File: src/rtl/traffic_pkg.sv
// Shared phase encoding, lamp patterns and dwell helper for the intersection scheduler.
package traffic_pkg;

    typedef enum logic [2:0] {
        IDLE   = 3'd0,
        MAIN_G = 3'd1,
        MAIN_Y = 3'd2,
        CLR_M  = 3'd3,
        SIDE_G = 3'd4,
        SIDE_Y = 3'd5,
        CLR_S  = 3'd6,
        WALK   = 3'd7
    } phase_t;

    localparam logic [2:0] LAMP_R = 3'b100;
    localparam logic [2:0] LAMP_Y = 3'b010;
    localparam logic [2:0] LAMP_G = 3'b001;

    localparam int unsigned         DWELL_W   = 5;
    localparam logic [DWELL_W-1:0] DWELL_MAX = '1;

    // True on the tick that completes n ticks of dwell (or any later tick).
    function automatic logic dwell_reached(input logic [DWELL_W-1:0] dwell, input int unsigned n);
        return (32'(dwell) + 32'd1) >= n;
    endfunction

endpackage

File: src/rtl/tick_gen.sv
// Prescaler producing a one-cycle tick every CLK_HZ clocks; held at zero while en=0.
module tick_gen #(
    parameter int unsigned CLK_HZ = 100_000_000
) (
    input  logic clk,
    input  logic rst_n,
    input  logic en,
    output logic tick
);

    localparam int unsigned      CNT_W    = (CLK_HZ > 1) ? $clog2(CLK_HZ) : 1;
    localparam logic [CNT_W-1:0] CNT_LAST = CNT_W'(CLK_HZ - 1);

    logic [CNT_W-1:0] cnt_q, cnt_d;

    // NOTE: every signal assigned in always_comb gets a default first, so no path infers a latch.
    always_comb begin
        cnt_d = cnt_q;
        if (!en || cnt_q == CNT_LAST) begin
            cnt_d = '0;
        end else begin
            cnt_d = cnt_q + CNT_W'(1);
        end
    end

    // NOTE: flops use <= so each one samples the pre-edge value of its neighbours.
    always_ff @(posedge clk or negedge rst_n) begin
        if (!rst_n) begin
            cnt_q <= '0;
        end else begin
            cnt_q <= cnt_d;
        end
    end

    assign tick = (cnt_q == CNT_LAST);

endmodule

File: src/rtl/intersection_scheduler.sv
// Two-approach intersection sequencer with yellow and all-red clearance between greens.
// Optional pedestrian phase enabled by defining INTERSECTION_PED_EN.
module intersection_scheduler
    import traffic_pkg::*;
#(
    parameter int unsigned CLK_HZ    = 100_000_000,
    parameter int unsigned MIN_GREEN = 5,
    parameter int unsigned MAX_GREEN = 15,
    parameter int unsigned YELLOW_S  = 3,
    parameter int unsigned ALL_RED_S = 1,
    parameter int unsigned WALK_S    = 7
) (
    input  logic       clk,
    input  logic       rst_n,
    input  logic       enable,
    input  logic       req_main,
    input  logic       req_side,
    input  logic       ped_btn,
    output logic [2:0] main_lights,
    output logic [2:0] side_lights,
    output logic       walk,
    output logic [2:0] phase,
    output logic       tick_o
);

    logic               tick;
    phase_t             state_q, state_d;
    logic [DWELL_W-1:0] dwell_q, dwell_d;
    logic               ped_pending_q, ped_pending_d;
    logic               ped_edge;
    logic               unused_inputs;

    tick_gen #(.CLK_HZ(CLK_HZ)) u_tick_gen (
        .clk  (clk),
        .rst_n(rst_n),
        .en   (enable),
        .tick (tick)
    );

    assign tick_o = tick;

`ifdef INTERSECTION_PED_EN
    // [0],[1] synchronise the raw button; [2] holds the previous synchronised level.
    logic [2:0] ped_shift_q, ped_shift_d;

    always_comb begin
        ped_shift_d = {ped_shift_q[1:0], ped_btn};
    end

    always_ff @(posedge clk or negedge rst_n) begin
        if (!rst_n) begin
            ped_shift_q <= '0;
        end else begin
            ped_shift_q <= ped_shift_d;
        end
    end

    assign ped_edge      = ped_shift_q[1] & ~ped_shift_q[2];
    assign unused_inputs = req_main;
`else
    assign ped_edge      = 1'b0;
    assign unused_inputs = req_main ^ ped_btn;
`endif

    always_comb begin
        state_d = state_q;
        if (!enable) begin
            state_d = IDLE;
        end else if (tick) begin
            case (state_q)
                IDLE:   state_d = CLR_S;
                MAIN_G: if (dwell_reached(dwell_q, MIN_GREEN) && (req_side || ped_pending_q))
                            state_d = MAIN_Y;
                MAIN_Y: if (dwell_reached(dwell_q, YELLOW_S)) state_d = CLR_M;
                CLR_M:  if (dwell_reached(dwell_q, ALL_RED_S)) begin
                            // A waiting pedestrian beats the side road; side is served next cycle round.
                            if (ped_pending_q)     state_d = WALK;
                            else if (req_side)     state_d = SIDE_G;
                            else                   state_d = MAIN_G;
                        end
                SIDE_G: if ((dwell_reached(dwell_q, MIN_GREEN) && !req_side) ||
                            dwell_reached(dwell_q, MAX_GREEN))
                            state_d = SIDE_Y;
                SIDE_Y: if (dwell_reached(dwell_q, YELLOW_S))  state_d = CLR_S;
                CLR_S:  if (dwell_reached(dwell_q, ALL_RED_S)) state_d = MAIN_G;
                WALK:   if (dwell_reached(dwell_q, WALK_S))    state_d = CLR_S;
                default: state_d = IDLE;
            endcase
        end
    end

    always_comb begin
        dwell_d = dwell_q;
        if (!enable || state_d != state_q) begin
            dwell_d = '0;
        end else if (tick && dwell_q != DWELL_MAX) begin
            dwell_d = dwell_q + DWELL_W'(1);
        end

        // Entering WALK clears the request and wins over a press landing on the same cycle.
        ped_pending_d = ped_pending_q;
        if (!enable || (state_d == WALK && state_q != WALK)) begin
            ped_pending_d = 1'b0;
        end else if (ped_edge && state_q != WALK) begin
            ped_pending_d = 1'b1;
        end
    end

    always_ff @(posedge clk or negedge rst_n) begin
        if (!rst_n) begin
            state_q       <= IDLE;
            dwell_q       <= '0;
            ped_pending_q <= 1'b0;
        end else begin
            state_q       <= state_d;
            dwell_q       <= dwell_d;
            ped_pending_q <= ped_pending_d;
        end
    end

    // Lamps depend on the state register only, so inputs never glitch the heads.
    always_comb begin
        main_lights = LAMP_R;
        side_lights = LAMP_R;
        case (state_q)
            MAIN_G:  main_lights = LAMP_G;
            MAIN_Y:  main_lights = LAMP_Y;
            SIDE_G:  side_lights = LAMP_G;
            SIDE_Y:  side_lights = LAMP_Y;
            default: ;
        endcase
    end

`ifdef INTERSECTION_PED_EN
    assign walk = (state_q == WALK);
`else
    assign walk = 1'b0;
`endif

    assign phase = state_q;

endmodule

File: config.mk
export PLATFORM = ihp-sg13g2
export DESIGN_NAME = intersection_scheduler
export DESIGN_NICKNAME = d
export VERILOG_FILES = /design/src/rtl/traffic_pkg.sv /design/src/rtl/tick_gen.sv /design/src/rtl/intersection_scheduler.sv
export SDC_FILE = /design/constraint.sdc
export NUM_CORES = 1
export LEC_CHECK = 0
export BUFFER_PORTS_ARGS = -buffer_cell sg13g2_buf_1
export CORE_UTILIZATION = 55
export CTS_CLUSTER_DIAMETER = 60
export DETAILED_ROUTE_END_ITERATION = 8
export HOLD_SLACK_MARGIN = 0.12
export PLACE_DENSITY = 0.78
export SETUP_SLACK_MARGIN = 0.1
export SLEW_MARGIN = 20
export SYNTH_ARGS = -nofsm -noshare
export SYNTH_HDL_FRONTEND = slang
export SYNTH_HIERARCHICAL = 1
export SYNTH_SLANG_ARGS = --single-unit
File: constraint.sdc
create_clock -name clk -period 1.6 [get_ports clk]
set_input_delay 0.32 -clock clk [delete_from_list [all_inputs] [get_ports clk]]
set_output_delay 0.32 -clock clk [all_outputs]
set_load 0.02 [all_outputs]
### Yosys cells after proc, flatten, opt, wreduce, memory -nomap -nowiden

Index checks and enable logic that the tools add are counted.

| storage, ports and cells | value |
|---|---|
| register bits | 36 |
| output and inout bits | 11 |

| cells by class | value |
|---|---|
| add/subtract/negate cells | 3 |
| magnitude comparators | 5 |
| equality and inequality tests | 12 |
| muxes and demuxes | 18 |
| reduce and logical (&&, ||, !) cells | 13 |

Operators by type and width:

| cell | number |
|---|---|
| two-way mux 3 bit | 11 |
| >= comparator 32 x 1 -> 1 bit, second input constant | 1 |
| >= comparator 32 x 2 -> 1 bit, second input constant | 1 |
| >= comparator 32 x 3 -> 1 bit, second input constant | 1 |
| >= comparator 32 x 4 -> 1 bit, second input constant | 1 |
| adder 27 x 1 -> 27 bit, second input constant | 1 |
| == test 27 bit, second input constant | 1 |
| two-way mux 27 bit | 1 |
| case mux 3 bit (8 select lines) | 1 |
| == test 3 bit, second input constant | 5 |
| case mux 3 bit (2 select lines) | 2 |
| two-way mux 5 bit | 2 |
| adder 5 x 1 -> 6 bit, second input constant | 1 |
| == test 3 x 2 -> 1 bit, second input constant | 2 |
| >= comparator 6 x 3 -> 1 bit, second input constant | 1 |
| adder 5 x 1 -> 5 bit, second input constant | 1 |
| logical OR 1 bit | 5 |
| inequality test 5 bit, second input constant | 1 |
| logical AND 1 bit | 4 |
| == test 3 x 1 -> 1 bit, second input constant | 1 |
| logical NOT 3 bit | 1 |
| inequality test 3 bit | 1 |
| inequality test 3 bit, second input constant | 1 |
| logical NOT 1 bit | 2 |
| other kinds (2) | 2 |

### Depth between registers and ports, before layout

Gate-level depths: netlist of the first run.

| logic depth | value |
|---|---|
| depth after elaboration | 12 |
| depth in mapped cells | 11 |
| mapped depth without buffers | 8 |

### By module

The synthesis of the first run kept the hierarchy.

By module, submodules not included:

| module | instances | cells an instance | area each (µm²) | sequential area each (µm²) |
|---|---|---|---|---|
| tick_gen | 1 | 165 | 2826.8 | 1322.7 |
| intersection_scheduler | 1 | 98 | 1275.4 | 391.9 |

### Least setup slack after synthesis of the first run

Ideal clock, no wire load.

| path | value |
|---|---|
| path kind | reg2reg |
| start | register u_tick_gen.cnt_q[0] |
| end | register dwell_q[4] |
| arrival time | 1.525 ns |
| required time | 1.482 ns |
| path slack | -0.044 ns |
| stages on the path, launching flop included | 12 |
| path buffers | 3 |
| cells stage by stage | dfrbpq_1 nand4_1 buf_4 or2_2 nor4_2 buf_2 buf_2 and2_1 and2_1 nand3_1 nand2b_1 and2_1 |

| between the ends | value |
|---|---|
| word-level cells in the longest chain between the ends | 6 |
| elaborated cells on any way between the ends | 8 |

RTL lines:

| what | line | text |
|---|---|---|
| start: declaration | tick_gen.sv:14 | `logic [CNT_W-1:0] cnt_q, cnt_d;` |
| start signal: assignment | tick_gen.sv:31 | `cnt_q <= cnt_d;` |
| == test 27 bit * | tick_gen.sv:35 | `assign tick = (cnt_q == CNT_LAST);` |
| net tick_o | intersection_scheduler.sv:23 | `output logic tick_o` |
| two-way mux 3 bit | intersection_scheduler.sv:69 | `end else if (tick) begin` |
| two-way mux 3 bit | intersection_scheduler.sv:67 | `if (!enable) begin` |
| inequality test 3 bit | intersection_scheduler.sv:94 | `if (!enable \|\| state_d != state_q) begin` |
| logical OR 1 bit | intersection_scheduler.sv:94 |  |
| two-way mux 5 bit or nonzero test 2 bit (tied branches) | n/a |  |
| end signal: assignment | intersection_scheduler.sv:116 | `dwell_q <= dwell_d;` |
| end: declaration | intersection_scheduler.sv:28 | `logic [DWELL_W-1:0] dwell_q, dwell_d;` |

Mark *: on every way through the listed nets, which the timed path passes. The rest lies on a longest branch.
A chain may end at the register's enable or synchronous reset.

### Worst setup path in the final report of the first run

| path | value |
|---|---|
| start | register u_tick_gen.cnt_q[4] |
| end | register dwell_q[2] |

| between the ends | value |
|---|---|
| word-level cells in the longest chain between the ends | 6 |
| elaborated cells on any way between the ends | 8 |

RTL lines:

| what | line |
|---|---|
| == test 27 bit * | tick_gen.sv:35 |
| two-way mux 3 bit | intersection_scheduler.sv:69 |
| two-way mux 3 bit | intersection_scheduler.sv:67 |
| inequality test 3 bit | intersection_scheduler.sv:94 |
| logical OR 1 bit | intersection_scheduler.sv:94 |
| two-way mux 5 bit or nonzero test 2 bit (tied branches) | n/a |

Every way passes the cells marked *; elsewhere a longest branch is shown, timed or not.

==> results of run 1 <==
power groups by stage:
stage | Sequential, uW | Combinational (uW) | Clock, uW
floorplan | 1210 | 14.1 | 0
CTS | 1190 | 41.9 | 439
global placement | 1210 | 37.3 | 0
finish | 1190 | 43.7 | 427
global route | 1190 | 48.7 | 476
detailed placement | 1210 | 37.4 | 0
worst max-delay path: stages, from the launching register on:
cell,delay (ns)
dfrbpq_2,0.19
nand4_1,0.16
or2_2,0.19
nor4_2,0.15
buf_4,0.16
buf_16,0.08
nand2_2,0.05
or4_1,0.16
nand4_1,0.05
a221oi_1,0.05
buf_4,0.12
nor2b_1,0.07
placed cells by master (no fill, tap or decap), types with 3 or more instances in the layout:
cell      count
buf_1        56
dfrbpq_1     24
nor3_1       18
o21ai_1      18
nor2_1       17
inv_1        17
nand2_1      17
nand4_1      17
a221oi_1     15
nand3_1      13
buf_4        11
dfrbpq_2     11
and2_1        9
or3_1         9
xnor2_1       9
nor2b_1       6
buf_8         6
nand2b_1      5
buf_2         5
and4_1        5
xor2_1        5
a21oi_1       4
nor4_2        4
nor2b_2       3
nand3b_1      3
or4_1         3
nor4_1        3
path summary, 6_finish.rpt:
check                                startpoint                   end  cells after the start
max                         u_tick_gen/cnt_q[4]            dwell_q[2]                     11
min                        u_tick_gen/cnt_q[24]  u_tick_gen/cnt_q[24]                      2
max reg2reg                 u_tick_gen/cnt_q[4]            dwell_q[2]                     11
min reg2reg                u_tick_gen/cnt_q[24]  u_tick_gen/cnt_q[24]                      2
max in group asynchronous                 rst_n   u_tick_gen/cnt_q[2]                      3
min in group asynchronous                 rst_n  u_tick_gen/cnt_q[19]                      1
per-layer routing:
| layer | global-route usage [%] | vias to the layer above |
|---|---|---|
| Metal5 | 0 | - |
| Metal3 | 10.9 | 108 |
| Metal2 | 19.9 | 982 |
| Metal4 | 0.194 | 2 |
| Metal1 | - | 1114 |
cell families after synthesis:
kind of cell | Yosys count | share of synthesized area [%]
other cells | 1 | 0.177
buf+inv | 31 | 7.92
simple gates | 142 | 34.1
compound gates | 40 | 11.0
xor+xnor | 14 | 4.95
flops | 35 | 41.8
through the flow:
stage / hold slack [ns] / utilization [%] / power [uW]
final: 0.335 / 66.9 / 1660
after floorplan: 0.268 / - / 1220
after CTS: 0.328 / 64.1 / 1670
after detailed placement: 0.285 / 58.9 / 1250
after global placement: 0.284 / 58.9 / 1250
after global routing: 0.346 / 66.9 / 1720
final cells by class:
cell class / instances / area [sq um] / share of cell area, %
clock buffers: 9 / 131 / 2.73
clock inverters: 5 / 27.2 / 0.570
inverters: 12 / 65.3 / 1.37
multi-input cells: 196 / 2100 / 43.9
flip-flops and latches: 35 / 1730 / 36.3
tie cells: 1 / 7.26 / 0.152
repair buffers: 71 / 713 / 14.9
state kept, by name, indices dropped and copies added (netlist names):
register / flops
u_tick_gen/cnt_q: 27
phase: 3
dwell_q: 5
timing repair:
action / in CTS / in global routing
setup buffers: 15 / 9
endpoints found under the setup margin: 7 / 20
pin swaps: 8 / 26
resized for setup: 22 / 19
==> flow_summary.toml, run 1 <==
[status]
status = "finished clean"

[detailed_routing]
vias = 2206
wl_per_cell_microns = 23.4
wl_metal2_mm = 3.89
dr.pass1.iters = 4
top_layer = "Metal5"
drc = 0
post_drt_via_cell_ratio = 6.71
drtIter0Drc = 236
drt_wl_total_mm = 7.68
wl_metal4_microns = 538
final_antenna_net_count = 0
wl_metal3_mm = 3.25

[logic_synthesis]
ys_warn_count = 4
syn_area_sq_um = 4100
syn_area_per_cell_sq_um = 15.6
synth_top_area_cell = "dfrbpq_1"
synth_cells = 263
synthDistinctLibCells = 34
yosysMostFrequentCell = "dfrbpq_1"
synth_top_area_share_pct = 41.8
seq_area_frac_synth_pct = 41.8
synth_area_leaders = "dfrbpq_1 42%, a221oi_1 5.3%, nand4_1 4.5%, nor3_1 4.2%, o21ai_1 4.0%"
ys.flop_type = "dfrbpq_1"
ys_ff_latch = 35
yosys-top-cells-count = "35 x dfrbpq_1, 19 x nor3_1, 18 x nand2_1, 18 x o21ai_1"
synth_nets = 269

[pwr]
p_int_uw = 1420
seq_power_share_pct = 71.7
p_clk_share_pct = 25.7
p_leak_uw = 0.172
power.density_nw_per_um2 = 348
ir_drop_mv = 2.17
switchingPower_uw = 244
swShare_pct = 14.6
p_comb_share_pct = 2.6

[clocking]
root_buffer = "buf_4"
clock-sinks = 35
cts_buffers = 9
clk_latency_ns = 0.22
clockBufferDepth = 2
path_clk_slew_ns = 0.04
h-tree-depth = 3
cts_tree = "built"
cts_hold_buf = 0

[setup_path]
arrival_ns = 1.64
start_kind = "flop"
cp.required_ns = 1.71
crit_type = "flop to flop"
critPathCaptureType = "flop"
cp_max_fo = 6
r2r_slack_ns = 0.07

[place]
dpl_cell_area_sq_um = 4210
post-place-ws_ns = 0.0878
gp_congestion = 0.536
placedCellCount = 291
hpwl_mm = 5.21
placement.io_buffers = 13

[global_route]
track_usage_pct = 7.49
grt_max_degree = 9
grt_pass1_vias = 2154
grt_pass1_wl_mm = 12.4
antenna_found_initial = 0
overflow = 0

[timing]
setup_viol = 0
rsz0062_at_grt = "yes"
timing_hold_violations_final = 0
fmax_mhz = 651
fin_crit_sh_pct = 95.9
slew_headroom_pct = 91.2
period_needed_ns = 1.53
final_max_slew_viol_count = 0
finClkSkew_ns = 0.00809
fin_ws_ns = 0.0651
drv_fanout = 0
tightest_slew_ns = 0.222
fin_tns_setup_ns = 0

[die]
taps = 0
io_pins = 17
rows = 22
die_area_sq_um = 14700
initial_core_util_pct = 57.4
core_sq_um = 7150
die_h_microns = 121
die_x_microns = 121

[layout]
syn2layout_area_growth_pct = 16.5
fill_cells = 359
post_layout_nonfiller_instances = 329
antenna_cells_inserted = 0
drive_gt1_share_pct = 14.9
post-route-cell-area_sq_um = 4780
nets = 332

[job]
drv_cap = 0

[min_path]
hold_path.class = "flop to flop"
Power figures use the tool's default switching activity.
==> run 2, diff against run 1 <==
--- a/config.mk
+++ b/config.mk
@@ -6,14 +6,13 @@
 export NUM_CORES = 1
 export LEC_CHECK = 0
 export BUFFER_PORTS_ARGS = -buffer_cell sg13g2_buf_1
-export CORE_UTILIZATION = 55
+export CORE_UTILIZATION = 53
 export CTS_CLUSTER_DIAMETER = 60
 export DETAILED_ROUTE_END_ITERATION = 8
 export HOLD_SLACK_MARGIN = 0.12
-export PLACE_DENSITY = 0.78
+export PLACE_DENSITY = 0.77
 export SETUP_SLACK_MARGIN = 0.1
 export SLEW_MARGIN = 20
 export SYNTH_ARGS = -nofsm -noshare
 export SYNTH_HDL_FRONTEND = slang
-export SYNTH_HIERARCHICAL = 1
 export SYNTH_SLANG_ARGS = --single-unit
==> flow_summary.toml, run 2 <==
[place]
hpwl_mm = 3.95
placement.io_buffers = 13
placedCellCount = 248
gp_congestion = 0.482

[setup_path]
cp.depth = 5
crit_type = "flop to primary output"
crit_family = "simple AND/OR/NAND/NOR gates"
rr_worst_depth = 6
cp_max_fo = 4
slowest_delay_ns = 0.21
worst-path-buf-inv = 2
r2r_slack_ns = 0.25
cp_slowest_cell = "and4_2"
critPathCaptureType = "primary output"
r2r_end = "u_tick_gen.cnt_q[24]"
start_kind = "flop"
crit_path_cell_trace = "and4_2 > and2_2 > buf_8 > and4_2 > buf_8"
reg2reg_from = "u_tick_gen.cnt_q[0]"
cp.required_ns = 1.28
arrival_ns = 1.14

[die]
taps = 0
core_sq_um = 6440
rows = 21
initial_core_util_pct = 54.9
die_x_microns = 117
die_h_microns = 117
io_pins = 17
die_area_sq_um = 13600

[detailed_routing]
wl_metal2_mm = 2.83
drc = 0
wl_per_cell_microns = 19.9
wl_metal4_microns = 175
wl_metal3_mm = 2.40
final_antenna_net_count = 0
drtIter0Drc = 92
dr.pass1.iters = 4
drt_wl_total_mm = 5.40
post_drt_via_cell_ratio = 6.07
vias = 1645

[pwr]
p_clk_share_pct = 25.5
switchingPower_uw = 238
p_int_uw = 1420
power.density_nw_per_um2 = 418
seq_power_share_pct = 71.9
ir_drop_mv = 3.56
p_comb_share_pct = 2.6
finalPower_uw = 1660
p_leak_uw = 0.170
swShare_pct = 14.3

[clocking]
clk_latency_ns = 0.23
h-tree-depth = 3
clock-sinks = 35
cts_tree = "built"
root_buffer = "buf_4"
path_clk_slew_ns = 0.04
cts_buffers = 9
clockBufferDepth = 2

[timing]
tightest_slew_ns = 0.264
finClkSkew_ns = 0.00576
drv_fanout = 0
rsz0062_at_grt = "yes"
hold_ws_ns = 0.303
fin_tns_setup_ns = 0
slew_headroom_pct = 89.5
period_needed_ns = 1.46
timing_hold_violations_final = 0
fin_crit_sh_pct = 91.0
final_max_slew_viol_count = 0
fmax_mhz = 687
setup_viol = 0

[logic_synthesis]
synth_nets = 233
synth_top_area_share_pct = 48.5
yosys-top-cells-count = "44 x nor2_1, 35 x dfrbpq_1, 17 x nand2_1"
ys_warn_count = 1
seq_area_frac_synth_pct = 48.5
ys_ff_latch = 35
yosysMostFrequentCell = "nor2_1"
synth_area_leaders = "dfrbpq_1 49%, nor2_1 9.0%, xor2_1 6.6%, xnor2_1 3.7%, nand2_1 3.5%"
synth_top_area_cell = "dfrbpq_1"
synthDistinctLibCells = 27
syn_area_per_cell_sq_um = 15.6
ys.flop_type = "dfrbpq_1"
syn_area_sq_um = 3530
synth_cells = 227

[layout]
post_layout_nonfiller_instances = 271
final_common_cell = "nor2_1"
regMostFlops = "u_tick_gen.cnt_q"
largest_register_ffs = 27
drive_gt1_share_pct = 8.49
syn2layout_area_growth_pct = 12.2
final_cell_mix = "44 x nor2_1, 34 x buf_1, 32 x dfrbpq_1"
utilization_pct = 61.6
nets = 274
antenna_cells_inserted = 0

[global_route]
grt_pass1_vias = 1569
grt_max_degree = 9
grt_pass1_wl_mm = 8.86
track_usage_pct = 5.75
antenna_found_initial = 0
overflow = 0

[min_path]
hold_path.class = "input pin to flop"
holdPathStages = 3
min_from = "enable"
whs_endpoint = "dwell_q[3]"

[job]
drv_cap = 0

[status]
status = "finished clean"
==> run 2: changes by cell type in the layout (fill, tap and decap cells not counted), sizes merged, moves of 4 or more <==
cell and change:
nor2 +27, a21oi +8, nor3 -8, xor2 +11
inv -4, or4 -4, o21ai -6, and2 -7
a221oi -15, nand4 -8, nor2b -9, or3 -8
buf -30
==> run 2: cell type report <==
cell class	count	area, sq um
multi-input cells	172	1680
inverters	8	43.5
clock buffers	9	131
repair buffers	41	359
tie cells	1	7.26
clock inverters	5	27.2
fillers	343	2470
flip-flops and latches	35	1720
==> run 2: worst reg2reg max path, delay by kind of cell (launching register included) <==
family           cells  stage delay [ns]
AND/OR/NAND/NOR      5             0.92
flip-flops           1             0.20
XOR/XNOR             1             0.12
==> run 2: how the worst max path moves through the flow <==
stage                                    start          to
final                      u_tick_gen.cnt_q[0]      tick_o
after global routing      u_tick_gen.cnt_q[22]      tick_o
after CTS                  u_tick_gen.cnt_q[2]      tick_o
after detailed placement   u_tick_gen.cnt_q[0]      tick_o
after global placement     u_tick_gen.cnt_q[0]      tick_o
after floorplan                       phase[1]  dwell_q[4]
==> run 2: kinds of logic after synthesis <==
| kind of cell | share of synthesized area [%] |
|---|---|
| flip-flops | 48.5 |
| AND/OR/NAND/NOR | 29.7 |
| XOR/XNOR | 10.3 |
| AO/OA/AOI/OAI | 6.83 |
| multiplexers | 0.514 |
| buffers and inverters | 3.90 |
| other | 0.205 |
==> run 2: metal layers <==
layer | vias up | part of all wire, % | global-route usage [%]
Metal1 | 877 | - | -
Metal2 | 732 | 52 | 14.7
Metal3 | 36 | 44 | 9.04
Metal4 | 0 | 3.2 | 0
Metal5 | - | 0 | 0
==> run 2: power by group through the flow <==
stage	Clock (uW)	Combinational [uW]	Sequential, uW
4_1_cts	436	37.8	1190
3_3_place_gp	0	37.2	1200
5_1_grt	473	49.1	1190
2_1_floorplan	0	14.3	1210
6_report	422	43.2	1190
3_5_place_dp	0	37.6	1210
==> run 2: through the flow <==
step	instance area (sq um)	setup slack [ns]
floorplan	3530	0.287
global placement	3700	0.232
detailed placement	3700	0.217
CTS	3890	0.107
global route	3960	0.0708
finish	3960	0.144
==> run 2: repair_timing <==
action,CTS,global route
setup buffers,1,8
pin swaps,1,3
endpoints found under the setup margin,1,1
hold buffers,0,0
resized for setup,7,2
==> run 3, diff against run 2 <==
--- a/config.mk
+++ b/config.mk
@@ -11,6 +11,7 @@
 export DETAILED_ROUTE_END_ITERATION = 8
 export HOLD_SLACK_MARGIN = 0.12
 export PLACE_DENSITY = 0.77
+export RECOVER_POWER = 50
 export SETUP_SLACK_MARGIN = 0.1
 export SLEW_MARGIN = 20
 export SYNTH_ARGS = -nofsm -noshare
==> constraint.sdc (replaced) <==
create_clock -name clk -period 1.6 [get_ports clk]
set_input_delay 0.16 -clock clk [delete_from_list [all_inputs] [get_ports clk]]
set_output_delay 0.16 -clock clk [all_outputs]
set_load 0.02 [all_outputs]
==> flow_summary.toml, run 3 (synthesis results as in run 2) <==
[clocking]
path_clk_slew_ns = 0.04
cts_hold_buf = 0
cts_tree = "built"
post_cts_resized = 0
h-tree-depth = 3
cts_setup_buffers = 0
clockBufferDepth = 2
clk_latency_ns = 0.22
cts_buffers = 9
clock-sinks = 35
root_buffer = "buf_4"

[job]
drv_cap = 0

[timing]
fin_tns_setup_ns = 0
hold_ws_ns = 0.132
timing_hold_violations_final = 0
rsz0062_at_grt = "no"
fin_ws_ns = 0.216
fmax_mhz = 723
final_max_slew_viol_count = 0
drv_fanout = 0
tightest_slew_ns = 0.283
period_needed_ns = 1.38
fin_crit_sh_pct = 86.5
slew_headroom_pct = 88.7
setup_viol = 0
finClkSkew_ns = 0.00351

[detailed_routing]
final_antenna_net_count = 0
post_drt_via_cell_ratio = 5.95
wl_per_cell_microns = 19.8
drt_wl_total_mm = 5.12
vias = 1542
dr.pass1.iters = 4
drc = 0
drtIter0Drc = 67

[global_route]
grt_max_degree = 9
antenna_found_initial = 0
overflow = 0
track_usage_pct = 5.76
grt_pass1_wl_mm = 9.01
grt_pass1_vias = 1619

[min_path]
hold_path.class = "input pin to flop"
holdPathStages = 3
min_from = "enable"
whs_endpoint = "dwell_q[3]"

[setup_path]
cp_max_fo = 5
critPathCaptureType = "primary output"
rr_worst_depth = 7
crit_path_cell_trace = "and4_1 > and2_1 > and4_2 > buf_1"
cp_slowest_cell = "and4_2"
worst-path-buf-inv = 1
crit_family = "simple AND/OR/NAND/NOR gates"
cp.required_ns = 1.44
cp.depth = 4
reg2reg_from = "u_tick_gen.cnt_q[0]"
slowest_delay_ns = 0.25
crit_type = "flop to primary output"
start_kind = "flop"
arrival_ns = 1.22
r2r_slack_ns = 0.26
r2r_end = "u_tick_gen.cnt_q[3]"

[die]
rows = 21
die_h_microns = 117
taps = 0
io_pins = 17
initial_core_util_pct = 54.9
core_sq_um = 6440
die_x_microns = 117
die_area_sq_um = 13600

[layout]
final_cell_mix = "44 x nor2_1, 35 x dfrbpq_1, 27 x buf_1"
syn2layout_area_growth_pct = 7.86
regMostFlops = "u_tick_gen.cnt_q"
fill_cells = 348
final_common_cell = "nor2_1"
nets = 262
utilization_pct = 59.2
largest_register_ffs = 27
drive_gt1_share_pct = 5.02
antenna_cells_inserted = 0

[place]
gp_congestion = 0.483
hpwl_mm = 3.93
placement.io_buffers = 13
post-place-ws_ns = 0.252

[pwr]
ir_drop_mv = 6.05
p_leak_uw = 0.176
power.density_nw_per_um2 = 430

[status]
status = "finished clean"
run 3: cell count changes in the layout (fill, tap and decap cells not counted), sizes merged:
cell and change:
buf -12
run 3: per-stage QoR:
| stage | area (sq um) | cells | total power [uW] |
|---|---|---|---|
| after global placement | 3650 | 245 | 1240 |
| after floorplan | 3530 | 227 | 1220 |
| after detailed placement | 3650 | 245 | 1240 |
| after CTS | 3810 | 259 | 1650 |
| final | 3810 | 259 | 1640 |
| after global routing | 3810 | 259 | 1690 |
run 3: worst reg2reg max path, stage delays in order (launching register included):
cell and delay [ns]:
dfrbpq_1 0.23, and4_1 0.21, and2_1 0.17, nand4_1 0.12, buf_1 0.17, nand2_2 0.11, buf_1 0.15, nor2_1 0.06
run 3: area by class of cell:
cell class              instances  area [sq um]  area share (%)
multi-input cells             172          1670            43.9
flip-flops and latches         35          1710            45.0
clock buffers                   9           131            3.43
clock inverters                 5          27.2           0.714
tie cells                       1          7.26           0.190
repair buffers                 29           214            5.62
inverters                       8          43.5            1.14
run 3: worst max path at each step:
stage | startpoint | to | slack [ns]
after floorplan | phase[1] | dwell_q[4] | 0.29
after global placement | u_tick_gen.cnt_q[0] | u_tick_gen.cnt_q[24] | 0.27
after detailed placement | u_tick_gen.cnt_q[0] | u_tick_gen.cnt_q[24] | 0.25
after CTS | u_tick_gen.cnt_q[0] | tick_o | 0.18
after global routing | u_tick_gen.cnt_q[0] | u_tick_gen.cnt_q[24] | 0.09
final | u_tick_gen.cnt_q[0] | tick_o | 0.22
run 3: metal layers:
layer   wire (microns)  up-vias  track usage, %  part of all wire, %
Metal3            2280       13            9.30                   44
Metal1               -      854               -                    -
Metal2            2760      675            14.4                   54
Metal5               0        -               0                    0
Metal4              81        0               0                  1.6
run 3: power by group:
part           internal [uW]  switching, uW
clock network            215            197
registers               1190           3.75
logic                   9.21           24.4
total                   1410            225
